`src/rtl/mapper_pkg.sv`:
```
// Shared slice-mapper definitions: default geometry, FSM state encoding and
// the lane index helpers used by both the forward and the inverse mapper.
package mapper_pkg;

    localparam int N_DEF = 5;

    localparam logic [1:0] S_IDLE = 2'd0;
    localparam logic [1:0] S_RUN  = 2'd1;
    localparam logic [1:0] S_DONE = 2'd2;

    // Flat bit position of coordinate (a,b); the (N+1)/2 offset re-centres
    // the slice so that coordinate (0,0) lands on the middle bit.
    function automatic int idx(input int a, input int b, input int n);
        int h;
        h = (n + 1) / 2;
        return ((b + n - h) % n) * n + ((a + n - h) % n);
    endfunction

    // Source bit feeding result bit idx(i,j) in one inverse step.
    function automatic int inv_src_idx(input int i, input int j, input int n);
        return idx(j, (2 * i + 3 * j) % n, n);
    endfunction

    // Destination bit written by source bit idx(i,j) in one forward step.
    function automatic int fwd_dst_idx(input int i, input int j, input int n);
        return idx(j, (2 * i + 3 * j) % n, n);
    endfunction

endpackage

```
`src/rtl/inv_mapper.sv`:
```
// One combinational inverse slice-mapping step: pure bit permutation.
module inv_mapper
    import mapper_pkg::*;
#(
    parameter int N = N_DEF
) (
    input  logic [N*N-1:0] src,
    output logic [N*N-1:0] dst
);

    // Every result bit is a wire from exactly one source bit.
    for (genvar i = 0; i < N; i++) begin : g_i
        for (genvar j = 0; j < N; j++) begin : g_j
            assign dst[idx(i, j, N)] = src[inv_src_idx(i, j, N)];
        end
    end

endmodule

```
`src/rtl/inv_mapper_engine.sv`:
```
// Iterative inverse slice mapper: accepts a slice and a round count R,
// applies the inverse step R times (one per cycle), then holds the result
// until the consumer takes it.
module inv_mapper_engine
    import mapper_pkg::*;
#(
    parameter int N  = N_DEF,
    parameter int RW = 5
) (
    input  logic          clk,
    input  logic          rst_n,
    input  logic          in_valid,
    output logic          in_ready,
    input  logic [N*N-1:0] in_data,
    input  logic [RW-1:0] in_rounds,
    output logic          out_valid,
    input  logic          out_ready,
    output logic [N*N-1:0] out_data,
    output logic          busy
);

    logic [1:0]    state;
    logic [RW-1:0] cnt;
    logic [N*N-1:0] slice;
    logic [N*N-1:0] step;

    inv_mapper #(.N(N)) u_inv (
        .src(slice),
        .dst(step)
    );

    assign in_ready  = (state == S_IDLE);
    assign out_valid = (state == S_DONE);
    assign busy      = (state == S_RUN);
    assign out_data  = slice;

    // Control and datapath; DONE is entered on the edge that takes cnt from
    // 1 to 0, so the counter never wraps even at the maximum round count.
    always_ff @(posedge clk or negedge rst_n) begin
        if (!rst_n) begin
            state <= S_IDLE;
            cnt   <= '0;
            slice <= '0;
        end else begin
            case (state)
                S_IDLE: begin
                    if (in_valid) begin
                        slice <= in_data;
                        cnt   <= in_rounds;
                        state <= (in_rounds == '0) ? S_DONE : S_RUN;
                    end
                end
                S_RUN: begin
                    slice <= step;
                    cnt   <= cnt - 1'b1;
                    if (cnt == RW'(1)) state <= S_DONE;
                end
                S_DONE: begin
                    if (out_ready) state <= S_IDLE;
                end
                default: state <= S_IDLE;
            endcase
        end
    end

endmodule
```
`config.mk`:
```
export PLATFORM = ihp-sg13g2
export DESIGN_NAME = inv_mapper_engine
export DESIGN_NICKNAME = d
export VERILOG_FILES = /design/src/rtl/mapper_pkg.sv /design/src/rtl/inv_mapper.sv /design/src/rtl/inv_mapper_engine.sv
export SDC_FILE = /design/constraint.sdc
export NUM_CORES = 1
export LEC_CHECK = 0
export ABC_AREA = 0
export BUFFER_PORTS_ARGS = -buffer_cell sg13g2_buf_2
export CORE_UTILIZATION = 45
export CTS_CLUSTER_SIZE = 8
export DETAILED_ROUTE_END_ITERATION = 8
export PLACE_DENSITY_LB_ADDON = 0.08
export SLEW_MARGIN = 25
export SYNTH_ARGS = -nofsm -noshare
export SYNTH_HDL_FRONTEND = slang
export SYNTH_SLANG_ARGS = --single-unit
```
`constraint.sdc`:
```
create_clock -name clk -period 0.9 [get_ports clk]
set_clock_uncertainty 0.1 [all_clocks]
set_input_delay 0.09 -clock clk [delete_from_list [all_inputs] [get_ports clk]]
set_output_delay 0.09 -clock clk [all_outputs]
set_load 0.005 [all_outputs]
```
After elaboration in Yosys (flattened, before gate mapping). Index checks and enable logic that the tools add are counted.

Add/sub/neg operators: 1. Equality and inequality tests: 6. Multiplexer cells: 9. Bitwise operators: 1. Reduce and logical (&&, ||, !) cells: 6.

Operator list (count): $pmux 25 s2 (1); $mux 25 (1); $pmux 5 s2 (1); $mux 2 (4); $pmux 2 s3 (1); $reduce_and 3->1 (2); $eq 5x1->1 const B (1); $logic_not 5->1 (1); $mux 5 (1); $sub 5x1->5 const B (1); $ne 2x1->1 const B (2); $eq 2x1->1 const B (1); $eq 2x2->1 const B (1); $logic_not 2->1 (1); $ne 2x2->1 const B (1); $reduce_and 2->1 (1); $reduce_bool 2->1 (1); $not 1->1 (1).

Flip-flop bits (word level): 32. Input bits: 34. Output and inout port bits: 28. Word-level logic and storage cells: 27.

Depth between registers and ports, before layout. Gate-level depths: netlist of the first run.

Depth in word-level cells: 4. Depth in mapped cells: 6. Depth with buffers taken out: 5.

Hierarchy. A second synthesis of the first run with hierarchy kept.

Cells, all modules: 216. Area, all modules: 3206.0 sq um.

Modules (own cells, without submodules): inv_mapper_engine (times used 1, cells an instance 191, area each 3024.5 sq um, sequential area each 1567.6 sq um); inv_mapper (times used 1, cells an instance 25, area each 181.4 sq um, sequential area each 0.0 sq um).

Worst setup path after synthesis of the first run. OpenSTA, ideal clock, no wires.

Path type: register -> register. From: register state[1]. To: register slice[10] (netlist: out_data[10]). Arrival time: 755 ps. Data required time: 678 ps. Path slack: -77 ps. Cell stages (with the launch flop): 6. Period minus slack after synthesis: 977 ps. Path through: dfrbpq_1 -> nand2b_2 -> buf_8 -> buf_16 -> mux2_1 -> mux2_1.

Cells in the longest elaborated chain, start to end: 3.

RTL lines: start: declaration (RTL line inv_mapper_engine.sv:22) `logic [1:0] state;`; start signal: assignment (RTL line inv_mapper_engine.sv:50) `state <= (in_rounds == '0) ? S_DONE : S_RUN;`; $eq 2x1->1 or $logic_not 2->1 (tied branches) (RTL line inv_mapper_engine.sv:45) `case (state)`; $reduce_bool 2->1 (no line) or $ne 2x2->1 (tied branches); $reduce_and 2->1 (no line); end signal: assignment (RTL line inv_mapper_engine.sv:48) `slice <= in_data;`; end signal: assignment (RTL line inv_mapper_engine.sv:54) `slice <= step;`; end: declaration (RTL line inv_mapper_engine.sv:24) `logic [N*N-1:0] slice;`.

Several ways; a longest one is shown, not always the timed one. The select of a mux whose other input is x is not followed. A chain may end at the register's enable or synchronous reset.

Worst setup path in the final report of the first run.
From: register state[1]. To: register slice[5] (netlist: out_data[5]).

Same word-level chain as after synthesis.

==> results of run 1 <==
[sequential cells by signal, summed over array words and instances, names as in the netlist]
register  flops
state         2
out_data     25
cnt           5
[area by class of cell]
| cell class | count | area (sq um) | area share |
|---|---|---|---|
| sequential | 32 | 1570 | 0.383 |
| multi-input combinational | 93 | 1360 | 0.331 |
| timing repair buffer | 93 | 965 | 0.235 |
| clock buffer | 16 | 181 | 0.0442 |
| inverter | 4 | 27.2 | 0.00663 |
[cells in the final DEF (no fill, tap or decap), drive strengths merged, types with 3 or more instances in the layout]
| master | instances |
|---|---|
| buf | 106 |
| mux2 | 49 |
| dlygate4sd3 | 3 |
| o21ai | 7 |
| nor4 | 3 |
| nand2 | 4 |
| dfrbpq | 32 |
| nor2 | 5 |
| a22oi | 3 |
| nor2b | 7 |
| inv | 4 |
| nand2b | 3 |
[power by group]
group	total, uW	switching, uW	internal, uW
Sequential	3270	344	2920
Clock	799	347	452
Combinational	2770	952	1820
Total	6840	1640	5200
[metrics by stage]
step / utilization / total power (uW) / area [sq um]
detailed placement: 0.568 / 5830 / 3720
floorplan: - / 5100 / 3120
global placement: 0.568 / 5780 / 3720
CTS: 0.620 / 6840 / 4060
finish: 0.626 / 6840 / 4100
global route: 0.626 / 7270 / 4100
[worst max path at each step]
stage | start | end | cells after the start
final | state[1] | out_data[5] | 4
after global routing | state[1] | out_data[1] | 4
after CTS | state[1] | out_data[5] | 4
after detailed placement | state[1] | out_data[19] | 4
after global placement | state[1] | out_data[23] | 4
after floorplan | state[1] | out_data[10] | 5
[per-layer routing]
metal	vias up	track usage	share of wire
Metal1	715	-	-
Metal2	583	0.176	0.55
Metal3	14	0.0982	0.44
Metal5	-	0	0
Metal4	0	0	0.011
[what timing repair did]
action,in CTS,in global routing
setup buffers,4,1
hold buffers,3,0
endpoints found under the setup margin,30,34
pin swaps,2,1
gates resized for setup,11,6
gates cloned,0,0
endpoints found under the hold margin,4,0
[logic make-up (layout without fill, tap and decap cells)]
group	Yosys count	count (layout)	synth area share
and+or+nand+nor	28	28	0.0823
buffers and inverters	11	113	0.0695
AOI/OAI and AO/OA	16	16	0.0543
DFF	32	32	0.504
muxes	49	49	0.290
[tightest hold or removal path, cell delays in order]
cell	delay, ns
sg13g2_buf_2	0.06
sg13g2_nor4_1	0.05
sg13g2_nand4_1	0.05
sg13g2_nand2_1	0.04
==> run_summary.xml, run 1 <==
<?xml version="1.0" encoding="UTF-8"?>
<metrics>
  <group name="floorplan">
    <metric name="num_ports" unit="">62</metric>
    <metric name="core-area" unit="sq um">6550</metric>
    <metric name="floorplan.tapcells" unit="">0</metric>
    <metric name="start_util" unit="">0.474</metric>
    <metric name="die_y" unit="um">118</metric>
    <metric name="placement_rows" unit="">21</metric>
    <metric name="fp.dieArea" unit="sq um">13900</metric>
    <metric name="chipWidth" unit="um">118</metric>
  </group>
  <group name="synthesis">
    <metric name="yosys-top-cells-count" unit="">sg13g2_mux2_1, sg13g2_dfrbpq_1, sg13g2_nor2b_1, sg13g2_o21ai_1, sg13g2_mux2_2</metric>
    <metric name="synth_cell_type_count" unit="">24</metric>
    <metric name="yosysSeqAreaShare" unit="">0.504</metric>
    <metric name="postSynth.topFlopCell" unit="">sg13g2_dfrbpq_1</metric>
    <metric name="synthCells" unit="">136</metric>
    <metric name="synth_nets" unit="">170</metric>
    <metric name="syn-mean-instance-area" unit="sq um">22.9</metric>
    <metric name="synth_area_leader_cell" unit="">sg13g2_dfrbpq_1</metric>
    <metric name="synth.most_common_cell" unit="">sg13g2_mux2_1</metric>
    <metric name="netlist_area_before_placement" unit="sq um">3110</metric>
    <metric name="postSynthRegisterBits" unit="">32</metric>
    <metric name="synth_top_cell_area_share" unit="">0.504</metric>
    <metric name="ys_top_cells_by_area" unit="">sg13g2_dfrbpq_1, sg13g2_mux2_1, sg13g2_mux2_2, sg13g2_buf_8, sg13g2_buf_16</metric>
    <metric name="synth.yosys.warnings" unit="">1</metric>
  </group>
  <group name="timing">
    <metric name="setup_violations" unit="">29</metric>
    <metric name="layout_min_cycle_time" unit="ns">0.983</metric>
    <metric name="final-max-slew-violation-count" unit="">0</metric>
    <metric name="grt_setup_unrepaired" unit="">yes</metric>
    <metric name="layout_setup_ws" unit="ns">-0.0831</metric>
    <metric name="final_number_of_hold_violating_endpoints" unit="">0</metric>
    <metric name="max_fanout_violation_count" unit="">0</metric>
    <metric name="max_freq" unit="GHz">1.02</metric>
    <metric name="worst_pin_slew" unit="ns">0.224</metric>
    <metric name="finalHoldWorstSlack" unit="ns">0.0130</metric>
    <metric name="post-route-period-util" unit="">1.09</metric>
    <metric name="timing.setup.tns" unit="ns">-1.71</metric>
    <metric name="slew_headroom" unit="">0.910</metric>
  </group>
  <group name="routing">
    <metric name="wirelength" unit="mm">6.28</metric>
    <metric name="post-route-drc-count" unit="">0</metric>
    <metric name="routedLengthmetal2" unit="mm">3.47</metric>
    <metric name="detailroute.wirelength.metal4" unit="um">72</metric>
    <metric name="wl_metal3" unit="mm">2.73</metric>
    <metric name="detail_route.wl_per_cell" unit="um">26.4</metric>
    <metric name="detail_route.first_pass.iterations" unit="">4</metric>
    <metric name="drt_iter0_drcs" unit="">55</metric>
    <metric name="vias" unit="">1312</metric>
    <metric name="ant_nets" unit="">0</metric>
    <metric name="route.detailed.vias_per_inst" unit="">5.51</metric>
  </group>
  <group name="layout">
    <metric name="antenna_cells_inserted" unit="">0</metric>
    <metric name="drive_gt1_frac" unit="">0.445</metric>
    <metric name="final.fill_count" unit="">347</metric>
    <metric name="final_nets" unit="">267</metric>
    <metric name="instances_no_fill" unit="">238</metric>
    <metric name="area_delta_synth_final" unit="%">32.0</metric>
  </group>
  <group name="placed_design">
    <metric name="placed_cells" unit="">214</metric>
    <metric name="gp_routability_congestion" unit="">0.512</metric>
    <metric name="port-buffer-count" unit="">61</metric>
    <metric name="hpwl" unit="mm">4.89</metric>
    <metric name="pre_cts_ws" unit="ns">-0.0689</metric>
  </group>
  <group name="worst_setup_path">
    <metric name="critical_path.cell_chain" unit="">nand2b_2 &gt; buf_8 &gt; mux2_2 &gt; mux2_1</metric>
    <metric name="cpPeakStageDelay" unit="ns">0.19</metric>
    <metric name="critical_path.max_fanout" unit="">8</metric>
    <metric name="r2r_endpoint" unit="">out_data[5]</metric>
    <metric name="cpLargestDelayFamily" unit="">multiplexers</metric>
    <metric name="crit_path_start_kind" unit="">flip-flop</metric>
    <metric name="critPathArrivalTime" unit="ns">0.98</metric>
    <metric name="required_time_of_the_worst_setup_path" unit="ns">0.90</metric>
    <metric name="reg2reg_setup_slack" unit="ns">-0.08</metric>
    <metric name="worst_setup_path_end_kind" unit="">flip-flop</metric>
    <metric name="worst-path-buf-inv" unit="">1</metric>
    <metric name="criticalPathCategory" unit="">flip-flop to flip-flop</metric>
    <metric name="count_of_cells_along_the_worst_register_to_register_path" unit="">4</metric>
    <metric name="crit-reg2reg-launch" unit="">state[1]</metric>
    <metric name="slowest_stage_cell_cp" unit="">sg13g2_dfrbpq_2</metric>
  </group>
  <group name="global_routing">
    <metric name="initial_antenna_violation_count" unit="">0</metric>
    <metric name="grt_remaining_overflow" unit="">0</metric>
    <metric name="via_count_of_the_first_global_routing_pass" unit="">1411</metric>
    <metric name="groute.usage.overall" unit="">0.0662</metric>
    <metric name="grt_pass1_wl" unit="mm">9.78</metric>
    <metric name="pin_count_of_the_biggest_net_entering_global_routing" unit="">9</metric>
  </group>
  <group name="clock_network">
    <metric name="cts_sinks" unit="">32</metric>
    <metric name="clock_tree.htree_level_count" unit="">3</metric>
    <metric name="cts_root_buf" unit="">sg13g2_buf_4</metric>
    <metric name="clock_latency_on_the_worst_skew_pair" unit="ns">0.22</metric>
    <metric name="cts.reportedPaths.clkPinSlew" unit="ns">0.04</metric>
    <metric name="tritoncts.num_buffers" unit="">9</metric>
    <metric name="tritoncts" unit="">done</metric>
    <metric name="clk_path_buf_depth" unit="">2</metric>
  </group>
  <group name="pwr">
    <metric name="leakagePower" unit="uW">0.183</metric>
    <metric name="peakVddDrop" unit="uV">8870</metric>
    <metric name="power.density_cell_area" unit="nW/um^2">1670</metric>
  </group>
  <group name="worst_hold_path">
    <metric name="worst_hold_startpoint" unit="">in_rounds[1]</metric>
    <metric name="hp-class" unit="">input port to flip-flop</metric>
    <metric name="hold_depth" unit="">4</metric>
    <metric name="worstHoldEndpoint" unit="">state[1]</metric>
  </group>
  <group name="outcome">
    <metric name="outcome" unit="">complete, but fails checks</metric>
    <metric name="violations_in_the_final_reports" unit="">setup timing</metric>
  </group>
  <group name="job">
    <metric name="max_cap_viol_count" unit="">0</metric>
  </group>
</metrics>
Note: power is estimated with default switching activity, not from simulation.
==> run 2: changes to the inputs <==
--- a/config.mk
+++ b/config.mk
@@ -11,6 +11,7 @@
 export CTS_CLUSTER_SIZE = 8
 export DETAILED_ROUTE_END_ITERATION = 8
 export PLACE_DENSITY_LB_ADDON = 0.08
+export SETUP_SLACK_MARGIN = 0.15
 export SLEW_MARGIN = 25
 export SYNTH_ARGS = -nofsm -noshare
 export SYNTH_HDL_FRONTEND = slang
==> run 2 against run 1 <==
Compared with the run above: the flow still finishes with violations (setup timing); clock-buffer cell count is 1 lower; sequential share of layout area decreased by 1.6 points; non-clock buffer count rose by 5; sequential power rose by 1%; critical path depth rose by 1; global-route usage grew 0.13 points; register-to-register slack about the same.
==> run_summary.xml, run 2 (synthesized netlist as in run 1, its figures left out) <==
<?xml version="1.0" encoding="UTF-8"?>
<metrics>
  <group name="outcome">
    <metric name="outcome" unit="">complete, but fails checks</metric>
    <metric name="violations_in_the_final_reports" unit="">setup timing</metric>
  </group>
  <group name="routing">
    <metric name="drt_iter0_drcs" unit="">83</metric>
    <metric name="wirelength" unit="mm">6.47</metric>
    <metric name="post-route-drc-count" unit="">0</metric>
    <metric name="detail_route.first_pass.iterations" unit="">4</metric>
    <metric name="ant_nets" unit="">0</metric>
    <metric name="detail_route.wl_per_cell" unit="um">26.7</metric>
    <metric name="route.detailed.vias_per_inst" unit="">5.51</metric>
    <metric name="vias" unit="">1333</metric>
  </group>
  <group name="timing">
    <metric name="max_fanout_violation_count" unit="">0</metric>
    <metric name="max_freq" unit="GHz">1.01</metric>
    <metric name="layout_min_cycle_time" unit="ns">0.994</metric>
    <metric name="slew_headroom" unit="">0.905</metric>
    <metric name="post-route-period-util" unit="">1.10</metric>
    <metric name="final-max-slew-violation-count" unit="">0</metric>
    <metric name="grt_setup_unrepaired" unit="">yes</metric>
    <metric name="layout_setup_ws" unit="ns">-0.0935</metric>
    <metric name="final_number_of_hold_violating_endpoints" unit="">0</metric>
    <metric name="setup_violations" unit="">31</metric>
    <metric name="worst_pin_slew" unit="ns">0.238</metric>
  </group>
  <group name="worst_setup_path">
    <metric name="critPathLaunch" unit="">state[1]</metric>
    <metric name="reg2reg_setup_slack" unit="ns">-0.09</metric>
    <metric name="worst_setup_path_end_kind" unit="">flip-flop</metric>
    <metric name="crit-reg2reg-launch" unit="">state[1]</metric>
    <metric name="criticalPathCategory" unit="">flip-flop to flip-flop</metric>
    <metric name="critical_path.max_fanout" unit="">6</metric>
    <metric name="r2r_endpoint" unit="">out_data[2]</metric>
    <metric name="crit_path_start_kind" unit="">flip-flop</metric>
    <metric name="count_of_cells_along_the_worst_register_to_register_path" unit="">5</metric>
    <metric name="required_time_of_the_worst_setup_path" unit="ns">0.91</metric>
    <metric name="critPathArrivalTime" unit="ns">1.00</metric>
    <metric name="critPathCapture" unit="">out_data[2]</metric>
  </group>
  <group name="layout">
    <metric name="final_util" unit="">0.658</metric>
    <metric name="instances_no_fill" unit="">242</metric>
    <metric name="layout.cells.most_common_list" unit="">sg13g2_buf_2, sg13g2_mux2_1, sg13g2_dfrbpq_1</metric>
    <metric name="area_delta_synth_final" unit="%">38.8</metric>
    <metric name="antenna_cells_inserted" unit="">0</metric>
    <metric name="max_reg_flops" unit="">25</metric>
    <metric name="final_nets" unit="">272</metric>
    <metric name="drive_gt1_frac" unit="">0.496</metric>
    <metric name="layout_commonest_cell" unit="">sg13g2_buf_2</metric>
  </group>
  <group name="global_routing">
    <metric name="via_count_of_the_first_global_routing_pass" unit="">1510</metric>
    <metric name="initial_antenna_violation_count" unit="">0</metric>
    <metric name="grt_pass1_wl" unit="mm">10.3</metric>
    <metric name="groute.usage.overall" unit="">0.0675</metric>
    <metric name="grt_remaining_overflow" unit="">0</metric>
    <metric name="pin_count_of_the_biggest_net_entering_global_routing" unit="">9</metric>
  </group>
  <group name="floorplan">
    <metric name="die_y" unit="um">118</metric>
    <metric name="fp.dieArea" unit="sq um">13900</metric>
    <metric name="floorplan.tapcells" unit="">0</metric>
    <metric name="start_util" unit="">0.474</metric>
    <metric name="chipWidth" unit="um">118</metric>
    <metric name="num_ports" unit="">62</metric>
    <metric name="core-area" unit="sq um">6550</metric>
    <metric name="placement_rows" unit="">21</metric>
  </group>
  <group name="clock_network">
    <metric name="cts_sinks" unit="">32</metric>
    <metric name="tritoncts.num_buffers" unit="">9</metric>
    <metric name="tritoncts" unit="">done</metric>
    <metric name="cts_root_buf" unit="">sg13g2_buf_4</metric>
    <metric name="clock_latency_on_the_worst_skew_pair" unit="ns">0.22</metric>
    <metric name="clock_tree.htree_level_count" unit="">3</metric>
    <metric name="cts.reportedPaths.clkPinSlew" unit="ns">0.04</metric>
    <metric name="clk_path_buf_depth" unit="">2</metric>
  </group>
  <group name="worst_hold_path">
    <metric name="hp-class" unit="">input port to async pin</metric>
  </group>
  <group name="placed_design">
    <metric name="placed_cells" unit="">214</metric>
    <metric name="gp_routability_congestion" unit="">0.519</metric>
    <metric name="hpwl" unit="mm">5.04</metric>
    <metric name="port-buffer-count" unit="">61</metric>
  </group>
  <group name="pwr">
    <metric name="leakagePower" unit="uW">0.175</metric>
    <metric name="power.density_cell_area" unit="nW/um^2">1680</metric>
    <metric name="peakVddDrop" unit="uV">16600</metric>
  </group>
  <group name="job">
    <metric name="max_cap_viol_count" unit="">0</metric>
  </group>
</metrics>
run 2: cell count changes in the layout (fill, tap and decap cells not counted), moves of 2 or more:
cell and delta:
sg13g2_buf_4 +3, sg13g2_buf_1 -2, sg13g2_dfrbpq_1 -6, sg13g2_buf_16 +2
sg13g2_dfrbpq_2 +6, sg13g2_nand2_2 +2, sg13g2_nand2_1 -2, sg13g2_buf_8 +3
sg13g2_buf_2 -3
run 2: timing repair:
action	in CTS	in global routing
hold buffers	4	0
gates resized for setup	22	20
pin swaps	1	2
hold endpoints to repair	4	0
setup buffers	6	3
endpoints found under the setup margin	35	42
run 2: worst min path at each step:
stage	startpoint	end	cells past startpoint
6_report	rst_n	out_data[22]	1
5_1_grt	rst_n	out_data[22]	1
4_1_cts	in_rounds[0]	state[1]	4
3_5_place_dp	in_data[12]	out_data[12]	2
3_3_place_gp	in_data[12]	out_data[12]	2
2_1_floorplan	rst_n	cnt[0]	0
run 2: final cells by class:
type                            instances  area (sq um)
Inverter                                4          34.5
Sequential cell                        32          1580
Fill cell                             332          2240
Timing Repair Buffer                   98          1150
Multi-Input combinational cell         93          1370
Clock buffer                           15           174
run 2: per-stage QoR:
stage	setup TNS [ns]	power [uW]	instance area (sq um)	hold WS (ns)	setup WS [ns]
4_1_cts	-1.74	7000	4160	0.00409	-0.0747
3_5_place_dp	-1.76	5830	3720	0.195	-0.0819
6_report	-2.08	7240	4310	0.00599	-0.0935
5_1_grt	-3.49	7670	4310	0.00106	-0.135
2_1_floorplan	-0.720	5120	3130	0.0870	-0.0384
3_3_place_gp	-0.921	5770	3720	0.184	-0.0506
run 2: worst max-delay path, stage by stage, from the launching register on:
cell and delay (ns):
sg13g2_dfrbpq_2 0.18, sg13g2_nand2b_2 0.14, sg13g2_buf_8 0.12, sg13g2_buf_8 0.08, sg13g2_mux2_2 0.14, sg13g2_mux2_1 0.11
run 2: routing by layer:
metal / up-vias / GRT usage / share of wire / routed length, um
Metal1: 726 / - / - / -
Metal2: 599 / 0.178 / 0.57 / 3710
Metal3: 8 / 0.101 / 0.43 / 2750
Metal4: 0 / 0 / 0.0019 / 12
Metal5: - / 0 / 0 / 0
run 2: power by group:
| group | total (uW) | switching, uW | internal (uW) |
|---|---|---|---|
| Combinational | 3150 | 1020 | 2130 |
| Clock | 781 | 341 | 440 |
| Sequential | 3310 | 359 | 2950 |
| Total | 7240 | 1720 | 5520 |
==> run 3: changes to the inputs <==
--- a/config.mk
+++ b/config.mk
@@ -10,7 +10,7 @@
 export CORE_UTILIZATION = 45
 export CTS_CLUSTER_SIZE = 8
 export DETAILED_ROUTE_END_ITERATION = 8
-export PLACE_DENSITY_LB_ADDON = 0.08
+export PLACE_DENSITY = 0.87
 export SETUP_SLACK_MARGIN = 0.15
 export SLEW_MARGIN = 25
 export SYNTH_ARGS = -nofsm -noshare
==> run 3 against run 2 <==
Compared with the run above: the run still ends with setup timing unresolved; clock-buffer cell count did not move; cell count is 1.7% higher; register-to-register slack is essentially flat; clock power up 0.6%; global-route usage did not move; sequential cell count did not move; setup slack gained 0.014 ns; utilization up 0.78 points; non-clock buffer count increased by 4; critical path type unchanged.
==> run_summary.xml, run 3 (synthesized netlist as in run 1, its figures left out) <==
<?xml version="1.0" encoding="UTF-8"?>
<metrics>
  <group name="layout">
    <metric name="area_delta_synth_final" unit="%">40.5</metric>
    <metric name="layout_commonest_cell" unit="">sg13g2_buf_2</metric>
    <metric name="final_util" unit="">0.666</metric>
    <metric name="final.fill_count" unit="">298</metric>
    <metric name="max_reg_flops" unit="">25</metric>
    <metric name="fin_area" unit="sq um">4370</metric>
    <metric name="layout.cells.most_common_list" unit="">sg13g2_buf_2, sg13g2_mux2_1, sg13g2_buf_1</metric>
    <metric name="antenna_cells_inserted" unit="">0</metric>
    <metric name="final_nets" unit="">276</metric>
    <metric name="drive_gt1_frac" unit="">0.516</metric>
    <metric name="combined_area_of_the_multi_input_logic_cells" unit="sq um">1380</metric>
    <metric name="seq_area" unit="sq um">1590</metric>
  </group>
  <group name="floorplan">
    <metric name="floorplan.tapcells" unit="">0</metric>
    <metric name="start_util" unit="">0.474</metric>
    <metric name="core-area" unit="sq um">6550</metric>
    <metric name="die_y" unit="um">118</metric>
    <metric name="fp.dieArea" unit="sq um">13900</metric>
    <metric name="num_ports" unit="">62</metric>
    <metric name="chipWidth" unit="um">118</metric>
    <metric name="placement_rows" unit="">21</metric>
  </group>
  <group name="placed_design">
    <metric name="placement.cell_area" unit="sq um">3730</metric>
    <metric name="hpwl" unit="mm">4.92</metric>
    <metric name="port-buffer-count" unit="">61</metric>
    <metric name="gp_routability_congestion" unit="">0.535</metric>
  </group>
  <group name="timing">
    <metric name="layout_min_cycle_time" unit="ns">0.980</metric>
    <metric name="setup_violations" unit="">32</metric>
    <metric name="slew_headroom" unit="">0.915</metric>
    <metric name="max_freq" unit="GHz">1.02</metric>
    <metric name="grt_setup_unrepaired" unit="">yes</metric>
    <metric name="layout_setup_ws" unit="ns">-0.0800</metric>
    <metric name="worst_pin_slew" unit="ns">0.213</metric>
    <metric name="final-max-slew-violation-count" unit="">0</metric>
    <metric name="post-route-period-util" unit="">1.09</metric>
    <metric name="timing.setup.tns" unit="ns">-2.02</metric>
    <metric name="final_number_of_hold_violating_endpoints" unit="">0</metric>
    <metric name="max_fanout_violation_count" unit="">0</metric>
  </group>
  <group name="worst_setup_path">
    <metric name="crit-reg2reg-launch" unit="">state[1]</metric>
    <metric name="worst_setup_path_end_kind" unit="">flip-flop</metric>
    <metric name="reg2reg_setup_slack" unit="ns">-0.08</metric>
    <metric name="required_time_of_the_worst_setup_path" unit="ns">0.91</metric>
    <metric name="r2r_endpoint" unit="">out_data[10]</metric>
    <metric name="critPathArrivalTime" unit="ns">0.99</metric>
    <metric name="criticalPathCategory" unit="">flip-flop to flip-flop</metric>
    <metric name="critical-path-top-cell-by-count" unit="">sg13g2_mux2_1</metric>
    <metric name="crit_path_start_kind" unit="">flip-flop</metric>
    <metric name="cpLargestDelayFamily" unit="">multiplexers</metric>
    <metric name="cpPeakStageDelay" unit="ns">0.18</metric>
    <metric name="slowest_stage_cell_cp" unit="">sg13g2_dfrbpq_2</metric>
    <metric name="worst-path-buf-inv" unit="">2</metric>
    <metric name="critical_path.cell_chain" unit="">nand2b_2 &gt; buf_8 &gt; buf_16 &gt; mux2_1 &gt; mux2_1</metric>
    <metric name="count_of_cells_along_the_worst_register_to_register_path" unit="">5</metric>
    <metric name="critical_path.max_fanout" unit="">7</metric>
  </group>
  <group name="worst_hold_path">
    <metric name="hold_depth" unit="">3</metric>
    <metric name="worst_hold_startpoint" unit="">in_rounds[3]</metric>
    <metric name="worstHoldEndpoint" unit="">cnt[3]</metric>
    <metric name="hp-class" unit="">input port to flip-flop</metric>
  </group>
  <group name="clock_network">
    <metric name="tritoncts.num_buffers" unit="">9</metric>
    <metric name="cts.reportedPaths.clkPinSlew" unit="ns">0.04</metric>
    <metric name="clock_tree.htree_level_count" unit="">3</metric>
    <metric name="clk_path_buf_depth" unit="">2</metric>
    <metric name="cts_sinks" unit="">32</metric>
    <metric name="cts_root_buf" unit="">sg13g2_buf_4</metric>
    <metric name="tritoncts" unit="">done</metric>
    <metric name="clock_latency_on_the_worst_skew_pair" unit="ns">0.22</metric>
  </group>
  <group name="pwr">
    <metric name="sw_frac_of_total" unit="">0.246</metric>
    <metric name="power.combinational.fraction" unit="">0.436</metric>
    <metric name="power.switching" unit="uW">1820</metric>
    <metric name="leakagePower" unit="uW">0.181</metric>
    <metric name="share_clk_of_total_power" unit="">0.106</metric>
    <metric name="peakVddDrop" unit="uV">7290</metric>
    <metric name="power.internal" unit="uW">5560</metric>
    <metric name="seq_power_share" unit="">0.457</metric>
    <metric name="power.density_cell_area" unit="nW/um^2">1690</metric>
  </group>
  <group name="outcome">
    <metric name="outcome" unit="">complete, but fails checks</metric>
    <metric name="violations_in_the_final_reports" unit="">setup timing</metric>
  </group>
  <group name="routing">
    <metric name="vias" unit="">1352</metric>
    <metric name="detail_route.wl_per_cell" unit="um">28.0</metric>
    <metric name="post-route-drc-count" unit="">0</metric>
    <metric name="wirelength" unit="mm">6.89</metric>
    <metric name="ant_nets" unit="">0</metric>
    <metric name="routedLengthmetal2" unit="mm">3.66</metric>
    <metric name="detailroute.wirelength.metal4" unit="um">113</metric>
    <metric name="route.detailed.vias_per_inst" unit="">5.50</metric>
    <metric name="detail_route.first_pass.iterations" unit="">4</metric>
    <metric name="drt_iter0_drcs" unit="">89</metric>
    <metric name="wl_metal3" unit="mm">3.12</metric>
  </group>
  <group name="global_routing">
    <metric name="pin_count_of_the_biggest_net_entering_global_routing" unit="">9</metric>
    <metric name="grt_remaining_overflow" unit="">0</metric>
    <metric name="grt_pass1_wl" unit="mm">10.1</metric>
    <metric name="groute.usage.overall" unit="">0.0675</metric>
    <metric name="initial_antenna_violation_count" unit="">0</metric>
    <metric name="via_count_of_the_first_global_routing_pass" unit="">1474</metric>
  </group>
  <group name="job">
    <metric name="max_cap_viol_count" unit="">0</metric>
  </group>
</metrics>
## run 3: power groups by stage
stage	registers, uW	clock network [uW]	logic, uW
global route	3440	870	3460
global placement	3300	0	2430
CTS	3310	804	2990
detailed placement	3310	0	2480
floorplan	3220	0	1900
finish	3380	786	3220
## run 3: layer usage
metal | part of all wire | global-route usage
Metal2 | 0.53 | 0.167
Metal3 | 0.45 | 0.109
Metal4 | 0.016 | 0.00103
Metal5 | 0 | 0
## run 3: cell type report
cell class                      instances  share of cell area
Clock buffer                           15              0.0399
Multi-Input combinational cell         93               0.316
Inverter                                4             0.00790
Timing Repair Buffer                  102               0.272
Sequential cell                        32               0.365
## run 3: repair_timing
item / in CTS / in global routing
pin swaps: 1 / 6
setup buffers: 7 / 4
hold buffers: 4 / 0
cloned: 0 / 0
gates resized for setup: 25 / 24
endpoints found under the setup margin: 35 / 45
hold endpoints to repair: 7 / 0
## run 3: worst max path at each step
stage,from,endpoint,slack (ns),cells past startpoint
after floorplan,state[1],out_data[10],-0.04,5
after global placement,state[1],out_data[23],-0.03,4
after detailed placement,state[1],out_data[4],-0.05,4
after CTS,state[1],busy,-0.09,5
after global routing,state[1],cnt[4],-0.15,8
final,state[1],out_data[10],-0.08,5
## run 3: tightest hold or removal path, stage by stage
cell and delay (ns):
sg13g2_buf_2 0.07, sg13g2_nor2b_1 0.07, sg13g2_a221oi_1 0.08
## run 3: stage by stage
step	setup WS (ns)	instances	hold slack, ns	power [uW]
2_1_floorplan	-0.0384	136	0.0870	5120
3_3_place_gp	-0.0301	216	0.183	5720
3_5_place_dp	-0.0457	216	0.188	5790
4_1_cts	-0.0887	242	0.00136	7100
5_1_grt	-0.154	246	0.00539	7770
6_report	-0.0800	246	0.00899	7380
